<file path="src/rtl/addsub_accumulator_if.sv">
// Operand/result bundle for addsub_accumulator.
// Both ports follow valid/ready rules: a transfer happens on a rising clk
// edge where valid and ready are both high. A source holds valid and its
// payload until that edge, and ready never depends combinationally on the
// valid of the same port.
// master: operand source and result consumer. slave: the accumulator.
interface addsub_accumulator_if #(
  parameter int WIDTH = 32
);
  logic             in_valid;
  logic             in_ready;
  logic [WIDTH-1:0] in_data;
  logic             in_sub;
  logic             in_clear;
  logic             out_valid;
  logic             out_ready;
  logic [WIDTH-1:0] out_acc;
  logic             out_cout;
  logic             out_ovf;

  modport master (
    output in_valid, in_data, in_sub, in_clear, out_ready,
    input  in_ready, out_valid, out_acc, out_cout, out_ovf
  );

  modport slave (
    input  in_valid, in_data, in_sub, in_clear, out_ready,
    output in_ready, out_valid, out_acc, out_cout, out_ovf
  );
endinterface

</file>
<file path="src/rtl/addsub_accumulator.sv">
// Split-half add/subtract accumulator.
// An accepted operand is added to, or subtracted from, the running
// accumulator. The low half is computed in one cycle and the high half in
// the next, with the carry between the halves held in a register, so only a
// WIDTH/2 adder sits on the critical path.
// FSM: IDLE -> LO -> HI -> DONE -> IDLE. The current state is exposed on
// dbg_state_o.
// Optional macro ADDSUB_ACC_SATURATE_EN: on signed overflow, write the
// signed limit into the accumulator instead of the wrapped sum.
// WIDTH must be even and at least 4.
module addsub_accumulator #(
  parameter int WIDTH = 32
) (
  input  logic                 clk,
  input  logic                 reset,
  addsub_accumulator_if.slave  bus,
  output logic [1:0]           dbg_state_o
);
  localparam int HALF = WIDTH / 2;

  localparam logic [1:0] S_IDLE = 2'd0;
  localparam logic [1:0] S_LO   = 2'd1;
  localparam logic [1:0] S_HI   = 2'd2;
  localparam logic [1:0] S_DONE = 2'd3;

  logic [1:0]       state_q, state_d;
  logic [WIDTH-1:0] a_q, a_d;      // accumulator operand (0 when cleared)
  logic [WIDTH-1:0] b_q, b_d;      // operand, already inverted for subtract
  logic             cin_q, cin_d;  // +1 that completes the two's complement
  logic [HALF-1:0]  lo_q, lo_d;    // low half of the sum, kept internal
  logic             cmid_q, cmid_d;
  logic [WIDTH-1:0] acc_q, acc_d;
  logic             cout_q, cout_d;
  logic             ovf_q, ovf_d;

  logic [HALF:0]    sum_lo;
  logic [HALF:0]    sum_hi;
  logic [WIDTH-1:0] result;
  logic             ovf_w;
  logic [WIDTH-1:0] acc_next;

  // Each half-adder is used in only one state. The shared operand
  // registers keep both of them narrow.
  assign sum_lo = {1'b0, a_q[HALF-1:0]} + {1'b0, b_q[HALF-1:0]}
                + {{HALF{1'b0}}, cin_q};
  assign sum_hi = {1'b0, a_q[WIDTH-1:HALF]} + {1'b0, b_q[WIDTH-1:HALF]}
                + {{HALF{1'b0}}, cmid_q};
  assign result = {sum_hi[HALF-1:0], lo_q};

  // Signed overflow: both adder inputs have the same sign and the result's
  // sign differs from it. b is the inverted operand when subtracting, so
  // this one rule covers both add and subtract.
  assign ovf_w = (a_q[WIDTH-1] == b_q[WIDTH-1]) &&
                 (result[WIDTH-1] != a_q[WIDTH-1]);

`ifdef ADDSUB_ACC_SATURATE_EN
  // On overflow, clamp toward the sign of a: positive a saturates to the
  // maximum, negative a saturates to the minimum.
  assign acc_next = ovf_w ? (a_q[WIDTH-1] ? {1'b1, {(WIDTH-1){1'b0}}}
                                          : {1'b0, {(WIDTH-1){1'b1}}})
                          : result;
`else
  assign acc_next = result;
`endif

  // Next-state and datapath control for the four-state sequence
  always_comb begin
    state_d = state_q;
    a_d     = a_q;
    b_d     = b_q;
    cin_d   = cin_q;
    lo_d    = lo_q;
    cmid_d  = cmid_q;
    acc_d   = acc_q;
    cout_d  = cout_q;
    ovf_d   = ovf_q;
    case (state_q)
      S_IDLE: begin
        if (bus.in_valid) begin
          a_d     = bus.in_clear ? '0 : acc_q;
          b_d     = bus.in_data ^ {WIDTH{bus.in_sub}};
          cin_d   = bus.in_sub;
          state_d = S_LO;
        end
      end
      S_LO: begin
        lo_d    = sum_lo[HALF-1:0];
        cmid_d  = sum_lo[HALF];
        state_d = S_HI;
      end
      S_HI: begin
        acc_d   = acc_next;
        cout_d  = sum_hi[HALF];
        ovf_d   = ovf_w;
        state_d = S_DONE;
      end
      default: begin
        if (bus.out_ready) state_d = S_IDLE;
      end
    endcase
  end

  // State registers; a synchronous reset abandons any operation in flight
  always_ff @(posedge clk) begin
    if (reset) begin
      state_q <= S_IDLE;
      a_q     <= '0;
      b_q     <= '0;
      cin_q   <= 1'b0;
      lo_q    <= '0;
      cmid_q  <= 1'b0;
      acc_q   <= '0;
      cout_q  <= 1'b0;
      ovf_q   <= 1'b0;
    end else begin
      state_q <= state_d;
      a_q     <= a_d;
      b_q     <= b_d;
      cin_q   <= cin_d;
      lo_q    <= lo_d;
      cmid_q  <= cmid_d;
      acc_q   <= acc_d;
      cout_q  <= cout_d;
      ovf_q   <= ovf_d;
    end
  end

  // Handshake flags decode the state directly, so out_ready has no
  // combinational path to in_ready.
  assign bus.in_ready  = (state_q == S_IDLE);
  assign bus.out_valid = (state_q == S_DONE);
  assign bus.out_acc   = acc_q;
  assign bus.out_cout  = cout_q;
  assign bus.out_ovf   = ovf_q;
  assign dbg_state_o   = state_q;
endmodule

</file>
<file path="src/flat_wrapper.sv">
// flat-port wrapper written by rule: the top's interface ports become plain ports
module addsub_accumulator_flat 
#(
  parameter int WIDTH = 32
)
  (clk, reset, dbg_state_o, bus_in_valid, bus_in_data, bus_in_sub, bus_in_clear, bus_out_ready, bus_in_ready, bus_out_valid, bus_out_acc, bus_out_cout, bus_out_ovf);
  addsub_accumulator_if #(.WIDTH(WIDTH)) bus_i ();
  input  logic clk;
  input  logic reset;
  output logic [1:0] dbg_state_o;
  input wire logic [$bits(bus_i.in_valid)-1:0] bus_in_valid;
  input wire logic [$bits(bus_i.in_data)-1:0] bus_in_data;
  input wire logic [$bits(bus_i.in_sub)-1:0] bus_in_sub;
  input wire logic [$bits(bus_i.in_clear)-1:0] bus_in_clear;
  input wire logic [$bits(bus_i.out_ready)-1:0] bus_out_ready;
  output wire logic [$bits(bus_i.in_ready)-1:0] bus_in_ready;
  output wire logic [$bits(bus_i.out_valid)-1:0] bus_out_valid;
  output wire logic [$bits(bus_i.out_acc)-1:0] bus_out_acc;
  output wire logic [$bits(bus_i.out_cout)-1:0] bus_out_cout;
  output wire logic [$bits(bus_i.out_ovf)-1:0] bus_out_ovf;
  assign bus_i.in_valid = bus_in_valid;
  assign bus_i.in_data = bus_in_data;
  assign bus_i.in_sub = bus_in_sub;
  assign bus_i.in_clear = bus_in_clear;
  assign bus_i.out_ready = bus_out_ready;
  assign bus_in_ready = bus_i.in_ready;
  assign bus_out_valid = bus_i.out_valid;
  assign bus_out_acc = bus_i.out_acc;
  assign bus_out_cout = bus_i.out_cout;
  assign bus_out_ovf = bus_i.out_ovf;
  addsub_accumulator #(.WIDTH(WIDTH)) u_core (.clk(clk), .reset(reset), .bus(bus_i), .dbg_state_o(dbg_state_o));
endmodule
</file>
<file path="config.mk">
export PLATFORM = ihp-sg13g2
export DESIGN_NAME = addsub_accumulator_flat
export DESIGN_NICKNAME = d
export VERILOG_FILES = /design/src/rtl/addsub_accumulator_if.sv /design/src/rtl/addsub_accumulator.sv /design/src/flat_wrapper.sv
export SDC_FILE = /design/constraint.sdc
export NUM_CORES = 1
export LEC_CHECK = 0
export BUFFER_PORTS_ARGS = -buffer_cell sg13g2_buf_4
export CAP_MARGIN = 40
export CORE_ASPECT_RATIO = 1.2
export CORE_MARGIN = 20
export CORE_UTILIZATION = 50
export DETAILED_ROUTE_END_ITERATION = 10
export GPL_TIMING_DRIVEN = 0
export PLACE_DENSITY = 0.82
export SLEW_MARGIN = 20
export SYNTH_ARGS = -nofsm -noshare
export SYNTH_HDL_FRONTEND = slang
export SYNTH_SLANG_ARGS = --single-unit
</file>
<file path="constraint.sdc">
create_clock -name clk -period 3.4 [get_ports clk]
set_input_delay 0.34 -clock clk [delete_from_list [all_inputs] [get_ports clk]]
set_output_delay 0.34 -clock clk [all_outputs]
set_load 0.02 [all_outputs]
</file>
== Yosys cells after proc, flatten, opt, wreduce, memory -nomap -nowiden ==
Cells that the tools add are included.

* Word-level logic and storage cells: 29
* Output and inout bits: 38
* Register bits: 118
* Input bits: 38

* Bitwise gates (word level): 1
* Equality and inequality tests: 6
* Add/subtract/negate cells: 4
* Reductions and logical operators: 5
* Mux-type cells: 4

{| class="wikitable"
|+ Operators by type and width
! cell !! number
|-
| 16-bit by 16-bit adder with 17-bit output || 2
|-
| 17-bit by 1-bit adder with 17-bit output || 2
|-
| 32-bit two-way mux || 1
|-
| 32-bit bitwise XOR || 1
|-
| 2-bit one-hot mux with 3 select lines || 1
|-
| 2-bit equality test, second input constant || 2
|-
| 2-bit two-way mux || 2
|-
| 2-bit AND reduction || 2
|-
| 4-bit nonzero test || 1
|-
| 2-bit by 1-bit equality test with 1-bit output, second input constant || 1
|-
| 2-bit zero test || 1
|-
| 2-bit inequality test, second input constant || 1
|-
| 1-bit equality test || 1
|-
| 1-bit logical AND || 1
|-
| 1-bit inequality test || 1
|}

== Depth between registers and ports, before layout ==
Gate-level depths: netlist of the first run.

* Depth in word-level cells: 4
* Mapped depth: 12
* Gate-level depth less buffers: 10

== Worst setup path before layout of the first run ==
OpenSTA, ideal clock, no wires.

* Kind: reg-to-reg
* Start point: register u_core.a_q[16]
* End point: register u_core.ovf_q (netlist: u_core.bus.out_ovf)
* Buffers on the path: 1
* Required time: 3277 ps
* Stages on the path, launching flop included: 12
* Clock period less this slack: 1624 ps
* Arrival time: 1501 ps
* Path slack: 1776 ps
* Path through: dfrbpq_1 o21ai_1 nand3_1 a221oi_1 buf_4 a221oi_1 nor3_2 o21ai_1 a221oi_1 nor3_2 mux2_1 a21oi_2

* Cells in the longest elaborated chain, start to end: 4

{| class="wikitable"
|+ Ends and longest elaborated chain
! what !! line !! text
|-
| start, declared || addsub_accumulator.sv:27 || <nowiki>logic [WIDTH-1:0] a_q, a_d;</nowiki>
|-
| start signal, assigned || addsub_accumulator.sv:107 || <nowiki>a_q <= '0;</nowiki>
|-
| start signal, assigned || addsub_accumulator.sv:117 || <nowiki>a_q <= a_d;</nowiki>
|-
| 16-bit by 16-bit adder with 17-bit output || addsub_accumulator.sv:46 || <nowiki>assign sum_hi = {1'b0, a_q[WIDTH-1:HALF]} + {1'b0, b_q[WIDTH-1:HALF]}</nowiki>
|-
| 17-bit by 1-bit adder with 17-bit output || addsub_accumulator.sv:47 || <nowiki>+ {{HALF{1'b0}}, cmid_q};</nowiki>
|-
| 1-bit inequality test || addsub_accumulator.sv:54 || <nowiki>(result[WIDTH-1] != a_q[WIDTH-1]);</nowiki>
|-
| 1-bit logical AND || addsub_accumulator.sv:53 || <nowiki>assign ovf_w = (a_q[WIDTH-1] == b_q[WIDTH-1]) &&</nowiki>
|-
| end signal, assigned || addsub_accumulator.sv:124 || <nowiki>ovf_q <= ovf_d;</nowiki>
|-
| end, declared || addsub_accumulator.sv:34 || <nowiki>logic ovf_q, ovf_d;</nowiki>
|}

Every way passes these cells.
A chain may end at the register's enable or synchronous reset.

== Final worst setup path of the first run ==
* Start point: register u_core.b_q[7]
* End point: register u_core.lo_q[14]

* Cells in the longest elaborated chain, start to end: 2

{| class="wikitable"
|+ Ends and longest elaborated chain
! what !! line !! text
|-
| start, declared || addsub_accumulator.sv:28 || <nowiki>logic [WIDTH-1:0] b_q, b_d;</nowiki>
|-
| start signal, assigned || addsub_accumulator.sv:108 || <nowiki>b_q <= '0;</nowiki>
|-
| start signal, assigned || addsub_accumulator.sv:118 || <nowiki>b_q <= b_d;</nowiki>
|-
| 16-bit by 16-bit adder with 17-bit output || addsub_accumulator.sv:44 || <nowiki>assign sum_lo = {1'b0, a_q[HALF-1:0]} + {1'b0, b_q[HALF-1:0]}</nowiki>
|-
| 17-bit by 1-bit adder with 17-bit output || addsub_accumulator.sv:45 || <nowiki>+ {{HALF{1'b0}}, cin_q};</nowiki>
|-
| end signal, assigned || addsub_accumulator.sv:120 || <nowiki>lo_q <= lo_d;</nowiki>
|-
| end, declared || addsub_accumulator.sv:30 || <nowiki>logic [HALF-1:0] lo_q, lo_d;</nowiki>
|}

Every way passes these cells.

==> results of run 1 <==
registers in the layout, summed over array words and instances, names as in the netlist:
signal,cells
u_core.a_q,32
u_core.b_q,32
u_core.bus.out_acc,32
u_core.bus.out_cout,1
u_core.bus.out_ovf,1
u_core.cin_q,1
u_core.cmid_q,1
u_core.dbg_state_o,2
u_core.lo_q,16
per-layer routing:
layer | up-vias | wire (µm)
Metal1 | 3304 | -
Metal2 | 2873 | 15600
Metal3 | 256 | 10500
Metal4 | 2 | 1600
Metal5 | - | 6
power groups by stage:
stage          Sequential (mW)  Combinational [mW]  Clock (mW)
6_report                  2.00               0.365        1.96
5_1_grt                   2.01               0.401        2.04
4_1_cts                   2.00               0.361        1.97
3_5_place_dp              2.02               0.356           0
3_3_place_gp              2.02               0.328           0
2_1_floorplan             2.01               0.218           0
final cells by class:
class / instances / share of cell area
multi-input combinational: 625 / 0.370
sequential: 118 / 0.357
clock buffer: 49 / 0.0929
timing repair buffer: 117 / 0.0852
tie: 118 / 0.0529
buffer: 63 / 0.0317
inverter: 20 / 0.00672
clock inverter: 10 / 0.00336
through the flow:
stage / utilization / hold WS [ns] / cells / setup slack [ns]
floorplan: - / 0.272 / 944 / 1.78
global placement: 0.600 / 0.282 / 1017 / 1.55
detailed placement: 0.613 / 0.286 / 1061 / 1.51
CTS: 0.678 / 0.187 / 1120 / 1.46
global route: 0.678 / 0.185 / 1120 / 1.32
finish: 0.678 / 0.203 / 1120 / 1.39
synth_stat cells (3+ instances only):
master and number:
a21o_1 3, or2_1 9, nor4_1 3, nor3_1 49
o21ai_1 42, nand3_1 8, nand2_1 131, and3_1 5
a21oi_1 93, buf_4 4, or3_1 4, inv_1 20
a22oi_1 7, xor2_1 51, a221oi_1 8, nor2b_1 4
xnor2_1 40, nand2b_1 4, and2_1 12, nand3b_1 32
buf_1 55, nor2_1 112, dfrbpq_1 118
cells by family after synthesis:
logic type	after synthesis	synth area share
AND/OR/NAND/NOR	378	0.256
AO/OA/AOI/OAI	155	0.120
flip-flops	118	0.466
XOR/XNOR	91	0.106
buffers and inverters	83	0.0502
multiplexers	1	0.00146
other	1	0.000585
final timing paths:
path | to
hold / removal | u_core.b_q[12]$_SDFFE_PP0P_
hold reg to reg | u_core.bus.out_acc[14]$_SDFFE_PP0P_
setup / recovery | u_core.lo_q[14]$_SDFFE_PP0P_
setup reg to reg | u_core.lo_q[14]$_SDFFE_PP0P_
critical path, delay by kind of cell (launching register included):
kind                   cells  cell delay, ns
AO/OA/AOI/OAI              6            0.90
buffers and inverters      2            0.21
flip-flops                 1            0.16
AND/OR/NAND/NOR            4            0.61
==> flow_summary.html, run 1 <==
<table>
<tr><th>Metric</th><th>Value</th></tr>
<tr><th colspan="2">STA</th></tr>
<tr><td>Worst-margin pin slew</td><td>around 0.38 ns</td></tr>
<tr><td>Min cycle time layout</td><td>2.01 ns</td></tr>
<tr><td>Relative slew slack</td><td>0.849</td></tr>
<tr><td>RSZ-0062 raised after global routing</td><td>no</td></tr>
<tr><td>Share of the clock period used by the worst path after layout</td><td>0.590</td></tr>
<tr><td>Highest attainable clock frequency</td><td>0.499 GHz</td></tr>
<tr><td>Number of hold violations in the final report</td><td>0</td></tr>
<tr><td>Setup Total Neg Slack</td><td>0 ns</td></tr>
<tr><td>Final-report max-slew violation count</td><td>0</td></tr>
<tr><td>Number of max-fanout violations in the final report</td><td>1</td></tr>
<tr><td>Clock tree skew after final layout</td><td>roughly 0.0048 ns</td></tr>
<tr><td>Setup Viol. Count Final</td><td>0</td></tr>
<tr><th colspan="2">Pwr</th></tr>
<tr><td>Cell internal power dissipation</td><td>3.51 mW</td></tr>
<tr><td>Power density over the cells</td><td>roughly 270 nW/µm²</td></tr>
<tr><td>Proportion of power drawn by flip-flops and latches</td><td>0.463</td></tr>
<tr><td>Leakage component of the power</td><td>581 nW</td></tr>
<tr><td>Gate power share</td><td>0.084</td></tr>
<tr><td>Clock power share</td><td>0.453</td></tr>
<tr><td>Switch Pwr</td><td>between 800 and 900 µW</td></tr>
<tr><td>Total Power Consumption</td><td>4.33 mW</td></tr>
<tr><td>Largest voltage drop on the vdd net</td><td>approximately 0.0056 V</td></tr>
<tr><td>Switch share</td><td>0.189</td></tr>
<tr><th colspan="2">Placement</th></tr>
<tr><td>PortBufs</td><td>between 70 and 80</td></tr>
<tr><td>Final estimated routing congestion in global placement</td><td>0.498</td></tr>
<tr><td>Post-detailed-placement half-perimeter wirelength</td><td>21200 µm</td></tr>
<tr><td>Post-placement cell area</td><td>14600 µm²</td></tr>
<tr><th colspan="2">Synth</th></tr>
<tr><td>Netlist area before placement</td><td>12400 µm²</td></tr>
<tr><td>Average size of a mapped cell</td><td>15.0 µm²</td></tr>
<tr><td>Sequential-to-total area share from yosys stat</td><td>0.466</td></tr>
<tr><td>Top cell type's share of synthesized area</td><td>0.466</td></tr>
<tr><td>Yosys reg bits</td><td>118</td></tr>
<tr><td>Number of unique standard cell types used by synthesis</td><td>32</td></tr>
<tr><td>Area leader, netlist</td><td>dfrbpq_1</td></tr>
<tr><td>Count of yosys warnings during synthesis</td><td>1</td></tr>
<tr><td>Ranking of synthesized cells by area</td><td>dfrbpq_1 47%, nand2_1 7.7%, a21oi_1 6.8%</td></tr>
<tr><td>Most common flop cell mapped by yosys</td><td>dfrbpq_1</td></tr>
<tr><td>Number of instances in the synthesized netlist</td><td>slightly above 800</td></tr>
<tr><th colspan="2">Setup path</th></tr>
<tr><td>Category of the worst setup path capture point</td><td>register</td></tr>
<tr><td>Cell at the slowest stage of the critical path</td><td>nor3_1</td></tr>
<tr><td>FF-to-FF path depth</td><td>12</td></tr>
<tr><td>Start point of the critical path</td><td>u_core.b_q[7]$_SDFFE_PP0P_</td></tr>
<tr><td>Ordered cell list for the critical path</td><td>buf_2 -&gt; buf_1 -&gt; nor2_1 -&gt; o21ai_1 -&gt; nor3_1 -&gt; o21ai_1 -&gt; a21oi_1 -&gt; o21ai_1 -&gt; a21oi_1 -&gt; a221oi_1 -&gt; and2_1 -&gt; or3_1</td></tr>
<tr><td>Max FO, Critical Path</td><td>8</td></tr>
<tr><td>Data required time at the worst endpoint</td><td>3.64 ns</td></tr>
<tr><td>Arrival time worst endpoint</td><td>2.25 ns</td></tr>
<tr><td>Category of the worst setup path launch point</td><td>register</td></tr>
<tr><td>Most common cell on crit path</td><td>o21ai_1</td></tr>
<tr><td>Worst Path Class, Setup</td><td>register to register</td></tr>
<tr><td>Minimum setup slack among reg-to-reg paths</td><td>1.39 ns</td></tr>
<tr><td>Startpoint of the worst register-to-register path</td><td>u_core.b_q[7]$_SDFFE_PP0P_</td></tr>
<tr><td>Maximum single-stage delay on the critical path</td><td>0.26 ns</td></tr>
<tr><th colspan="2">Clocking</th></tr>
<tr><td>Post-CTS sizing</td><td>0</td></tr>
<tr><td>Clock-pin slew of the registers on the worst-case setup and hold paths</td><td>~0.02 ns</td></tr>
<tr><td>Number of buffers on the longest clock path</td><td>3</td></tr>
<tr><td>CTS tree</td><td>done</td></tr>
<tr><td>CTS Buf Count</td><td>between 40 and 50</td></tr>
<tr><td>Number of sinks driven by the clock tree</td><td>118</td></tr>
<tr><td>Number of buffers inserted by post-CTS setup repair</td><td>0</td></tr>
<tr><td>Htree depth</td><td>5</td></tr>
<tr><td>Cts hold-fix bufs</td><td>0</td></tr>
<tr><td>Root Buffer</td><td>buf_8</td></tr>
<tr><td>Insertion delay to the later sink of the worst-skew pair</td><td>0.37 ns</td></tr>
<tr><th colspan="2">Floorplan</th></tr>
<tr><td>Floorplan row count</td><td>44</td></tr>
<tr><td>Tapcell Cnt</td><td>0</td></tr>
<tr><td>Number of primary I/O pins</td><td>76</td></tr>
<tr><td>DIE WIDTH</td><td>about 180 µm</td></tr>
<tr><td>Die Outline Area</td><td>around 39000 µm²</td></tr>
<tr><td>Core Region</td><td>around 24000 µm²</td></tr>
<tr><td>Chip Height</td><td>213 µm</td></tr>
<tr><td>Starting density of the core</td><td>0.520</td></tr>
<tr><th colspan="2">Global routing</th></tr>
<tr><td>Pin count of the biggest net entering global routing</td><td>17</td></tr>
<tr><td>Top Usage Layer GRT</td><td>Metal2</td></tr>
<tr><td>Grt total ovfl</td><td>0</td></tr>
<tr><td>Wire length of the first global-routing pass</td><td>around 42000 µm</td></tr>
<tr><td>Global routing usage on Metal3</td><td>0.128</td></tr>
<tr><td>Global Route Usage Sum</td><td>0.0961</td></tr>
<tr><td>Vias in the first global route</td><td>6154</td></tr>
<tr><td>Metal4 capacity usage during global routing</td><td>0.000808</td></tr>
<tr><td>Number of antenna violations at the first check in global routing</td><td>0</td></tr>
<tr><td>Metal2 usage</td><td>0.273</td></tr>
<tr><th colspan="2">Layout</th></tr>
<tr><td>Fraction of layout cells with a size suffix above 1</td><td>0.119</td></tr>
<tr><td>Number of diodes added for antenna fixing</td><td>0</td></tr>
<tr><td>Relative area change from synthesis to final layout</td><td>30.5%</td></tr>
<tr><td>Footprint of the multi-input gates</td><td>around 6000 µm²</td></tr>
<tr><td>Sequential cell area</td><td>5780 µm²</td></tr>
<tr><td>Top library cells by usage in the layout, fill and taps aside</td><td>131 x nand2_1, 118 x dfrbpq_1, 118 x tiehi</td></tr>
<tr><td>Post-layout nets</td><td>1150</td></tr>
<tr><td>Leading cell type in the layout, fill and taps excluded</td><td>nand2_1</td></tr>
<tr><td>Total of fill cells in the finished design</td><td>1173</td></tr>
<tr><td>Design Area, Final</td><td>~16000 µm²</td></tr>
<tr><th colspan="2">Hold path</th></tr>
<tr><td>Min-delay worst type</td><td>input pin to register</td></tr>
<tr><td>Hold Startpoint</td><td>bus_in_data[12]</td></tr>
<tr><td>Worst Hold Depth</td><td>4</td></tr>
<tr><th colspan="2">Detailed routing</th></tr>
<tr><td>Antenna viol nets, final</td><td>0</td></tr>
<tr><td>TritonRoute pass-1 iters</td><td>4</td></tr>
<tr><td>Post-route DRC</td><td>0</td></tr>
<tr><td>Sum of routed wire length over all layers</td><td>27800 µm</td></tr>
<tr><td>Vias</td><td>6435</td></tr>
<tr><td>Post-DR wirelength/cell</td><td>24.8 µm</td></tr>
<tr><td>Vias per Instance</td><td>5.75</td></tr>
<tr><td>Number of DRC markers after the initial detailed-route iteration</td><td>roughly 350</td></tr>
<tr><th colspan="2">Outcome</th></tr>
<tr><td>Violations in the final reports</td><td>max-fanout violations</td></tr>
<tr><td>Run status</td><td>complete, but fails checks</td></tr>
<tr><th colspan="2">Job</th></tr>
<tr><td>Number of max-cap violations</td><td>0</td></tr>
</table>
(Power assumes the default switching activity.)
==> run 2: changes to the inputs <==
- ABC_AREA: unset -> 1
- clock period: 3.4 -> 1.9 ns (I/O delays scaled with it)
==> run 2 against run 1 <==
Effect of this change:
- the run still ends with max-fanout violations unresolved
- flip-flop and latch count did not move
- largest cell class is now registers
- critical endpoint is now u_core.cmid_q$_SDFFE_PP0P_
- sequential power rose by 88%
- clock-buffer cell count did not move
- hold slack got worse by 0.17 ns
- area after synthesis fell by 6.4%
- clock power rose by 78%
- synthesized cell count fell by 4.8%
- non-clock buffer count fell by 6
- final area fell by 4.1%
==> flow_summary.html, run 2 <==
<table>
<tr><th>Metric</th><th>Value</th></tr>
<tr><th colspan="2">Placement</th></tr>
<tr><td>Pre-CTS WS</td><td>0.0843 ns (-1.43 ns)</td></tr>
<tr><td>Cell total after placement</td><td>1020 (-3.9%)</td></tr>
<tr><td>Final estimated routing congestion in global placement</td><td>0.495 (-0.70%)</td></tr>
<tr><td>PortBufs</td><td>73 (unchanged)</td></tr>
<tr><td>Post-detailed-placement half-perimeter wirelength</td><td>19400 µm (-8.6%)</td></tr>
<tr><th colspan="2">Floorplan</th></tr>
<tr><td>Starting density of the core</td><td>0.515 (-0.00484)</td></tr>
<tr><td>Chip Height</td><td>207 µm (-2.7%)</td></tr>
<tr><td>Core Region</td><td>22500 µm² (-5.5%)</td></tr>
<tr><td>Number of primary I/O pins</td><td>76 (unchanged)</td></tr>
<tr><td>DIE WIDTH</td><td>179 µm (-2.6%)</td></tr>
<tr><td>Die Outline Area</td><td>37100 µm² (-5.1%)</td></tr>
<tr><td>Floorplan row count</td><td>43 (-2.3%)</td></tr>
<tr><td>Tapcell Cnt</td><td>0 (unchanged)</td></tr>
<tr><th colspan="2">Global routing</th></tr>
<tr><td>Vias in the first global route</td><td>5768 (-6.3%)</td></tr>
<tr><td>Pin count of the biggest net entering global routing</td><td>17 (unchanged)</td></tr>
<tr><td>Number of antenna violations at the first check in global routing</td><td>0 (unchanged)</td></tr>
<tr><td>Wire length of the first global-routing pass</td><td>38900 µm (-8.2%)</td></tr>
<tr><td>Grt total ovfl</td><td>0 (unchanged)</td></tr>
<tr><td>Global Route Usage Sum</td><td>0.0937 (-0.00243)</td></tr>
<tr><th colspan="2">Detailed routing</th></tr>
<tr><td>Post-DR wirelength/cell</td><td>23.0 µm (-7.0%)</td></tr>
<tr><td>Sum of routed wire length over all layers</td><td>25200 µm (-9.3%)</td></tr>
<tr><td>Post-route DRC</td><td>0 (unchanged)</td></tr>
<tr><td>TritonRoute pass-1 iters</td><td>5 (+1)</td></tr>
<tr><td>Vias per Instance</td><td>5.43 (-5.5%)</td></tr>
<tr><td>Antenna viol nets, final</td><td>0 (unchanged)</td></tr>
<tr><td>Vias</td><td>5937 (-7.7%)</td></tr>
<tr><td>Number of DRC markers after the initial detailed-route iteration</td><td>432 (+22%)</td></tr>
<tr><th colspan="2">Setup path</th></tr>
<tr><td>Worst path buffer plus inverter count</td><td>0 (-2)</td></tr>
<tr><td>Minimum setup slack among reg-to-reg paths</td><td>0.11 ns (-1.29 ns)</td></tr>
<tr><td>Worst Path Class, Setup</td><td>register to register</td></tr>
<tr><td>Cell at the slowest stage of the critical path</td><td>dfrbpq_2</td></tr>
<tr><td>Startpoint of the worst register-to-register path</td><td>u_core.b_q[0]$_SDFFE_PP0P_</td></tr>
<tr><td>Ordered cell list for the critical path</td><td>nor2_2 -&gt; o21ai_1 -&gt; nand2_1 -&gt; nand2_2 -&gt; nand2_2 -&gt; nand2_2 -&gt; nand3_1 -&gt; nand3_1 -&gt; nand3_1 -&gt; nand2_2 -&gt; nand2_2 -&gt; nand2_2 -&gt; nand2_2 -&gt; nand2_2 -&gt; nand3_1 -&gt; nand2_1 -&gt; nand2_2 -&gt; nor2_2 -&gt; nand2_2 -&gt; a21oi_2</td></tr>
<tr><td>Max FO, Critical Path</td><td>3 (-5)</td></tr>
<tr><td>Arrival time worst endpoint</td><td>2.03 ns (-0.22 ns)</td></tr>
<tr><td>Category of the worst setup path capture point</td><td>register</td></tr>
<tr><td>Data required time at the worst endpoint</td><td>2.13 ns (-1.51 ns)</td></tr>
<tr><td>FF-to-FF path depth</td><td>20 (+8)</td></tr>
<tr><td>Most common cell on crit path</td><td>nand2_2</td></tr>
<tr><td>Maximum single-stage delay on the critical path</td><td>0.21 ns (-0.05 ns)</td></tr>
<tr><td>Reg-to-Reg End</td><td>u_core.cmid_q$_SDFFE_PP0P_</td></tr>
<tr><td>Top Family by Delay on Critical Path</td><td>simple AND/OR/NAND/NOR gates</td></tr>
<tr><td>Category of the worst setup path launch point</td><td>register</td></tr>
<tr><th colspan="2">Hold path</th></tr>
<tr><td>Hold Startpoint</td><td>bus_in_valid</td></tr>
<tr><td>Min-delay worst type</td><td>input pin to register</td></tr>
<tr><td>Worst Hold Depth</td><td>3 (-1)</td></tr>
<tr><td>Worst Hold Endpoint</td><td>u_core.dbg_state_o[0]$_SDFFE_PP0P_</td></tr>
<tr><th colspan="2">Synth</th></tr>
<tr><td>Number of instances in the synthesized netlist</td><td>787 (-4.8%)</td></tr>
<tr><td>Post-synth top cells</td><td>129 x a21oi_1, 118 x dfrbpq_1, 94 x inv_1</td></tr>
<tr><td>Netlist area before placement</td><td>11600 µm² (-6.4%)</td></tr>
<tr><td>Count of yosys warnings during synthesis</td><td>1 (unchanged)</td></tr>
<tr><td>Number of unique standard cell types used by synthesis</td><td>19 (-41%)</td></tr>
<tr><td>Yosys reg bits</td><td>118 (unchanged)</td></tr>
<tr><td>Average size of a mapped cell</td><td>14.8 µm² (-1.7%)</td></tr>
<tr><td>Top cell type's share of synthesized area</td><td>0.498 (+0.0320)</td></tr>
<tr><td>Most frequent cell after synthesis</td><td>a21oi_1</td></tr>
<tr><td>Sequential-to-total area share from yosys stat</td><td>0.498 (+0.0320)</td></tr>
<tr><td>Ranking of synthesized cells by area</td><td>dfrbpq_1 50%, a21oi_1 10%, o21ai_1 7.3%</td></tr>
<tr><td>Area leader, netlist</td><td>dfrbpq_1</td></tr>
<tr><td>Most common flop cell mapped by yosys</td><td>dfrbpq_1</td></tr>
<tr><th colspan="2">STA</th></tr>
<tr><td>RSZ-0062 raised after global routing</td><td>yes</td></tr>
<tr><td>Min cycle time layout</td><td>1.79 ns (-0.213 ns)</td></tr>
<tr><td>Worst setup margin</td><td>0.108 ns (-1.29 ns)</td></tr>
<tr><td>Final-report max-slew violation count</td><td>0 (unchanged)</td></tr>
<tr><td>Highest attainable clock frequency</td><td>0.558 GHz (+12%)</td></tr>
<tr><td>Number of max-fanout violations in the final report</td><td>1 (unchanged)</td></tr>
<tr><td>Worst-margin pin slew</td><td>0.268 ns (-0.111 ns)</td></tr>
<tr><td>Clock tree skew after final layout</td><td>0.00703 ns (+0.00225 ns)</td></tr>
<tr><td>Relative slew slack</td><td>0.893 (+0.0445)</td></tr>
<tr><td>Number of hold violations in the final report</td><td>0 (unchanged)</td></tr>
<tr><td>Share of the clock period used by the worst path after layout</td><td>0.943 (+0.354)</td></tr>
<tr><td>Setup Viol. Count Final</td><td>0 (unchanged)</td></tr>
<tr><th colspan="2">Pwr</th></tr>
<tr><td>Proportion of power drawn by flip-flops and latches</td><td>0.462 (about the same)</td></tr>
<tr><td>Largest voltage drop on the vdd net</td><td>0.0101 V (+80%)</td></tr>
<tr><td>Gate power share</td><td>0.110 (+0.026)</td></tr>
<tr><td>Power density over the cells</td><td>525 nW/µm² (+97%)</td></tr>
<tr><td>Cell internal power dissipation</td><td>6.53 mW (+86%)</td></tr>
<tr><td>Switch Pwr</td><td>1.63 mW (+100%)</td></tr>
<tr><td>Clock power share</td><td>0.427 (-0.026)</td></tr>
<tr><td>Leakage component of the power</td><td>555 nW (-4.3%)</td></tr>
<tr><td>Switch share</td><td>0.200 (+0.0115)</td></tr>
<tr><td>Total Power Consumption</td><td>8.16 mW (+89%)</td></tr>
<tr><th colspan="2">Layout</th></tr>
<tr><td>Top library cells by usage in the layout, fill and taps aside</td><td>128 x a21oi_1, 118 x tiehi, 113 x dfrbpq_1</td></tr>
<tr><td>Number of standard cells in the final layout excluding fillers</td><td>1093 (-2.4%)</td></tr>
<tr><td>Fraction of layout cells with a size suffix above 1</td><td>0.156 (+0.0377)</td></tr>
<tr><td>Relative area change from synthesis to final layout</td><td>33.8%</td></tr>
<tr><td>Leading cell type in the layout, fill and taps excluded</td><td>a21oi_1</td></tr>
<tr><td>Post-layout nets</td><td>1123 (-2.3%)</td></tr>
<tr><td>Number of diodes added for antenna fixing</td><td>0 (unchanged)</td></tr>
<tr><th colspan="2">Clocking</th></tr>
<tr><td>CTS Buf Count</td><td>49 (unchanged)</td></tr>
<tr><td>Root Buffer</td><td>buf_8</td></tr>
<tr><td>Htree depth</td><td>5 (unchanged)</td></tr>
<tr><td>Number of buffers on the longest clock path</td><td>3 (unchanged)</td></tr>
<tr><td>Insertion delay to the later sink of the worst-skew pair</td><td>0.37 ns (about the same)</td></tr>
<tr><td>Number of sinks driven by the clock tree</td><td>118 (unchanged)</td></tr>
<tr><td>Clock-pin slew of the registers on the worst-case setup and hold paths</td><td>0.02 ns (about the same)</td></tr>
<tr><td>CTS tree</td><td>done</td></tr>
<tr><th colspan="2">Job</th></tr>
<tr><td>Number of max-cap violations</td><td>0 (unchanged)</td></tr>
<tr><th colspan="2">Outcome</th></tr>
<tr><td>Run status</td><td>complete, but fails checks</td></tr>
<tr><td>Violations in the final reports</td><td>max-fanout violations</td></tr>
</table>
[run 2: cell count changes after synthesis, moves of 9 or more]
cell	before	now
nand3b_1	32	0
nand2_2	0	30
nand2b_1	4	19
o21ai_1	42	93
inv_1	20	94
nor3_1	49	32
a21oi_1	93	129
and2_1	12	2
buf_1	55	44
nand2_1	131	75
or2_1	9	0
xnor2_1	40	17
nor2_1	112	59
[run 2: worst max-delay path by stage]
| stage | startpoint | endpoint | depth (start not counted) |
|---|---|---|---|
| after global placement | u_core.cmid_q$_SDFFE_PP0P_ | u_core.bus.out_ovf$_SDFFE_PP0P_ | 20 |
| after floorplan | u_core.a_q[16]$_SDFFE_PP0P_ | u_core.bus.out_cout$_SDFFE_PP0P_ | 20 |
| after CTS | u_core.b_q[0]$_SDFFE_PP0P_ | u_core.cmid_q$_SDFFE_PP0P_ | 20 |
| final | u_core.b_q[0]$_SDFFE_PP0P_ | u_core.cmid_q$_SDFFE_PP0P_ | 20 |
| after global routing | u_core.b_q[0]$_SDFFE_PP0P_ | u_core.cmid_q$_SDFFE_PP0P_ | 20 |
| after detailed placement | u_core.cmid_q$_SDFFE_PP0P_ | u_core.bus.out_ovf$_SDFFE_PP0P_ | 20 |
[run 2: cell type report]
type,count,area (µm²)
Clock buffer,49,1500
Tie cell,118,856
Sequential cell,118,5790
Multi-Input combinational cell,528,5000
Clock inverter,10,54.4
Fill cell,1060,7010
Inverter,96,526
Buffer,44,319
Timing Repair Buffer,130,1480
[run 2: per-stage QoR]
step / hold slack [ns] / TNS [ns] / instance area [µm²] / util
2_1_floorplan: 0.268 / 0 / 12500 / -
3_3_place_gp: 0.272 / 0 / 13500 / 0.600
3_5_place_dp: 0.275 / 0 / 13800 / 0.613
4_1_cts: 0.0123 / 0 / 15400 / 0.683
5_1_grt: 0.0241 / -0.0961 / 15500 / 0.689
6_report: 0.0351 / 0 / 15500 / 0.689
[run 2: per-layer routing]
metal   GRT usage  up-vias  wire length, µm
Metal3      0.129      186             9500
Metal1          -     3123                -
Metal4    0.00122        8             1220
Metal5          0        -               46
Metal2      0.260     2620            14400
[run 2: logic make-up (layout without fill, tap and decap cells)]
group                  count (synthesis)  after routing  synth area share
buffers and inverters                140            329            0.0728
other                                  1            118          0.000625
flip-flops                           118            118             0.498
AO/OA/AOI/OAI                        225            225             0.177
AND/OR/NAND/NOR                      238            238             0.170
XOR/XNOR                              65             65            0.0813
[run 2: tightest hold or removal path, cell delays in order]
cell and delay (ns):
buf_4 0.06, nand2_1 0.04, a21oi_1 0.07
[run 2: power by group through the flow]
stage / Sequential (mW) / Combinational [mW] / Clock (mW)
after floorplan: 3.79 / 0.537 / 0
after global placement: 3.78 / 0.808 / 0
after detailed placement: 3.79 / 0.869 / 0
after CTS: 3.77 / 0.881 / 3.51
after global routing: 3.79 / 1.00 / 3.65
final: 3.77 / 0.900 / 3.49
[run 2: repair_timing]
action	4_1_cts	5_1_grt
setup endpoints to repair	0	6
endpoints found under the hold margin	2	0
setup buffers	0	13
resized for setup	0	11
hold buffers	1	0
==> run 3: changes to the inputs <==
- CORE_UTILIZATION: 50 -> 45
- PLACE_DENSITY: 0.82 -> 0.7
==> run 3 against run 2 <==
Effect of this change:
- the flow still finishes with violations (max-fanout violations)
- flip-flop and latch count did not move
- worst setup slack got worse by 0.054 ns
- first-iteration DRC count fell by 42%
- register-to-register slack got worse by 0.05 ns
- clock power barely moved
- global-route usage fell by 0.79 points
- combinational power barely moved
==> flow_summary.html, run 3 (same netlist as run 2, synthesis figures left out) <==
<table>
<tr><th>Metric</th><th>Value</th></tr>
<tr><th colspan="2">Global routing</th></tr>
<tr><td>Global Route Usage Sum</td><td>0.0858 (-0.00793)</td></tr>
<tr><td>Wire length of the first global-routing pass</td><td>38600 µm (-0.87%)</td></tr>
<tr><td>Grt total ovfl</td><td>0 (unchanged)</td></tr>
<tr><td>Pin count of the biggest net entering global routing</td><td>17 (unchanged)</td></tr>
<tr><td>Number of antenna violations at the first check in global routing</td><td>0 (unchanged)</td></tr>
<tr><td>Vias in the first global route</td><td>5757 (-0.19%)</td></tr>
<tr><th colspan="2">Placement</th></tr>
<tr><td>Post-placement cell area</td><td>13800 µm² (unchanged)</td></tr>
<tr><td>Pre-CTS WS</td><td>0.0845 ns (+0.000200 ns)</td></tr>
<tr><td>Post-detailed-placement half-perimeter wirelength</td><td>19700 µm (+1.5%)</td></tr>
<tr><td>PortBufs</td><td>73 (unchanged)</td></tr>
<tr><td>Final estimated routing congestion in global placement</td><td>0.494 (about the same)</td></tr>
<tr><th colspan="2">Pwr</th></tr>
<tr><td>Total Power Consumption</td><td>8.18 mW (+0.21%)</td></tr>
<tr><td>Largest voltage drop on the vdd net</td><td>0.00818 V (-19%)</td></tr>
<tr><td>Leakage component of the power</td><td>679 nW (+22%)</td></tr>
<tr><td>Power density over the cells</td><td>525 nW/µm² (about the same)</td></tr>
<tr><th colspan="2">Setup path</th></tr>
<tr><td>Worst Path Class, Setup</td><td>register to register</td></tr>
<tr><td>Max FO, Critical Path</td><td>3 (unchanged)</td></tr>
<tr><td>Cell at the slowest stage of the critical path</td><td>dfrbpq_2</td></tr>
<tr><td>Arrival time worst endpoint</td><td>2.08 ns (+0.05 ns)</td></tr>
<tr><td>Data required time at the worst endpoint</td><td>2.13 ns (about the same)</td></tr>
<tr><td>Ordered cell list for the critical path</td><td>nor2_2 -&gt; o21ai_1 -&gt; nand2_2 -&gt; nand2_2 -&gt; nand2_2 -&gt; nand2_2 -&gt; nand3_1 -&gt; nand2_2 -&gt; nand3_1 -&gt; nand2_2 -&gt; nand2_2 -&gt; nand2_2 -&gt; nand2_2 -&gt; nand2_2 -&gt; nand2_2 -&gt; nand2_2 -&gt; nand3_1 -&gt; a21oi_2 -&gt; nand2_2 -&gt; a21oi_2</td></tr>
<tr><td>Start point of the critical path</td><td>u_core.a_q[16]$_SDFFE_PP0P_</td></tr>
<tr><td>Most common cell on crit path</td><td>nand2_2</td></tr>
<tr><td>Category of the worst setup path capture point</td><td>register</td></tr>
<tr><td>Category of the worst setup path launch point</td><td>register</td></tr>
<tr><td>Minimum setup slack among reg-to-reg paths</td><td>0.05 ns (-0.05 ns)</td></tr>
<tr><td>Maximum single-stage delay on the critical path</td><td>0.19 ns (-0.02 ns)</td></tr>
<tr><td>Startpoint of the worst register-to-register path</td><td>u_core.a_q[16]$_SDFFE_PP0P_</td></tr>
<tr><th colspan="2">Outcome</th></tr>
<tr><td>Violations in the final reports</td><td>max-fanout violations</td></tr>
<tr><td>Run status</td><td>complete, but fails checks</td></tr>
<tr><th colspan="2">Detailed routing</th></tr>
<tr><td>TritonRoute pass-1 iters</td><td>4 (-1)</td></tr>
<tr><td>Vias per Instance</td><td>5.26 (-3.2%)</td></tr>
<tr><td>Detailed-routed wire length on Metal3</td><td>10200 µm (+7.7%)</td></tr>
<tr><td>Number of DRC markers after the initial detailed-route iteration</td><td>250 (-42%)</td></tr>
<tr><td>Post-route DRC</td><td>0 (unchanged)</td></tr>
<tr><td>Metal2 Wirelength</td><td>13700 µm (-4.9%)</td></tr>
<tr><td>Sum of routed wire length over all layers</td><td>25300 µm (+0.50%)</td></tr>
<tr><td>Vias</td><td>5786 (-2.5%)</td></tr>
<tr><td>Antenna viol nets, final</td><td>0 (unchanged)</td></tr>
<tr><td>Metal4 layer wire length in the routed design</td><td>1360 µm (+12%)</td></tr>
<tr><td>Post-DR wirelength/cell</td><td>23.0 µm (-0.14%)</td></tr>
<tr><td>Highest routed metal layer</td><td>Metal4</td></tr>
<tr><th colspan="2">Floorplan</th></tr>
<tr><td>Tapcell Cnt</td><td>0 (unchanged)</td></tr>
<tr><td>Chip Height</td><td>216 µm (+4.4%)</td></tr>
<tr><td>Core Region</td><td>24900 µm² (+10%)</td></tr>
<tr><td>Number of primary I/O pins</td><td>76 (unchanged)</td></tr>
<tr><td>Starting density of the core</td><td>0.466 (-0.0487)</td></tr>
<tr><td>Die Outline Area</td><td>40300 µm² (+8.7%)</td></tr>
<tr><td>Floorplan row count</td><td>45 (+4.7%)</td></tr>
<tr><td>DIE WIDTH</td><td>187 µm (+4.2%)</td></tr>
<tr><th colspan="2">Layout</th></tr>
<tr><td>Fraction of layout cells with a size suffix above 1</td><td>0.153 (-0.00372)</td></tr>
<tr><td>Number of diodes added for antenna fixing</td><td>0 (unchanged)</td></tr>
<tr><td>Design Area, Final</td><td>15600 µm² (+0.26%)</td></tr>
<tr><td>Relative area change from synthesis to final layout</td><td>34.1%</td></tr>
<tr><td>Top library cells by usage in the layout, fill and taps aside</td><td>128 x a21oi_1, 118 x tiehi, 113 x dfrbpq_1</td></tr>
<tr><td>Post-layout nets</td><td>1130 (+0.62%)</td></tr>
<tr><td>Leading cell type in the layout, fill and taps excluded</td><td>a21oi_1</td></tr>
<tr><td>End-of-flow core utilization</td><td>0.625 (-0.0635)</td></tr>
<tr><th colspan="2">Hold path</th></tr>
<tr><td>Min-delay worst type</td><td>input pin to register</td></tr>
<tr><td>Hold Startpoint</td><td>reset</td></tr>
<tr><th colspan="2">STA</th></tr>
<tr><td>Final-report max-slew violation count</td><td>0 (unchanged)</td></tr>
<tr><td>Post-Route Hold Slack</td><td>0.0235 ns (-0.0116 ns)</td></tr>
<tr><td>Number of max-fanout violations in the final report</td><td>1 (unchanged)</td></tr>
<tr><td>Relative slew slack</td><td>0.894 (+0.00133)</td></tr>
<tr><td>Share of the clock period used by the worst path after layout</td><td>0.972 (+0.0284)</td></tr>
<tr><td>Worst-margin pin slew</td><td>0.265 ns (-0.00333 ns)</td></tr>
<tr><td>Worst setup margin</td><td>0.0536 ns (-0.0540 ns)</td></tr>
<tr><td>Number of hold violations in the final report</td><td>0 (unchanged)</td></tr>
<tr><td>Setup Viol. Count Final</td><td>0 (unchanged)</td></tr>
<tr><td>Min cycle time layout</td><td>1.85 ns (+0.0540 ns)</td></tr>
<tr><td>RSZ-0062 raised after global routing</td><td>yes</td></tr>
<tr><td>Highest attainable clock frequency</td><td>0.542 GHz (-2.9%)</td></tr>
<tr><td>Clock tree skew after final layout</td><td>0.00709 ns (+0.0000578 ns)</td></tr>
<tr><th colspan="2">Clocking</th></tr>
<tr><td>Insertion delay to the later sink of the worst-skew pair</td><td>0.37 ns (about the same)</td></tr>
<tr><td>CTS Buf Count</td><td>49 (unchanged)</td></tr>
<tr><td>Number of buffers on the longest clock path</td><td>3 (unchanged)</td></tr>
<tr><td>Root Buffer</td><td>buf_8</td></tr>
<tr><td>Number of sinks driven by the clock tree</td><td>118 (unchanged)</td></tr>
<tr><td>Clock-pin slew of the registers on the worst-case setup and hold paths</td><td>0.02 ns (about the same)</td></tr>
<tr><td>Htree depth</td><td>5 (unchanged)</td></tr>
<tr><td>CTS tree</td><td>done</td></tr>
<tr><th colspan="2">Job</th></tr>
<tr><td>Number of max-cap violations</td><td>0 (unchanged)</td></tr>
</table>
run 3: cell count changes in the layout (fill, tap and decap cells not counted), sizes merged:
cell	delta
buf	+7
run 3: final cells by class:
cell class                 instances  area (µm²)
fill                            1336        9330
sequential                       118        5790
multi-input combinational        528        4990
timing repair buffer             137        1530
clock buffer                      49        1500
tie                              118         856
inverter                          96         526
buffer                            44         319
clock inverter                    10        54.4
run 3: power breakdown:
group | internal (mW) | switching (mW)
clock | 2.51 | 1.00
combinational | 0.362 | 0.537
sequential | 3.66 | 0.109
run 3: worst paths after layout:
kind / end / depth (start not counted)
setup / recovery: u_core.bus.out_ovf$_SDFFE_PP0P_ / 20
hold / removal: u_core.a_q[31]$_SDFFE_PP0P_ / 2
setup reg to reg: u_core.bus.out_ovf$_SDFFE_PP0P_ / 20
hold reg to reg: u_core.bus.out_acc[6]$_SDFFE_PP0P_ / 2
run 3: what timing repair did:
action                     in CTS  in global routing
hold buffers                    0                  1
resized for setup               0                  8
setup endpoints to repair       0                  6
hold endpoints to repair        0                  1
setup buffers                   0                 20
run 3: metal layers:
metal / vias to the layer above / track usage
Metal5: - / 0
Metal3: 169 / 0.127
Metal2: 2470 / 0.221
Metal1: 3147 / -
Metal4: 0 / 0.00604
run 3: stage by stage:
stage,setup TNS [ns],instances
after floorplan,0,904
after global placement,0,977
after detailed placement,0,1020
after CTS,0,1079
after global routing,-0.208,1100
final,0,1100
run 3: critical path, delay by kind of cell (launching register included):
kind / cells / cell delay (ns)
AO/OA/AOI/OAI: 3 / 0.39
AND/OR/NAND/NOR: 17 / 1.15
flip-flops: 1 / 0.19
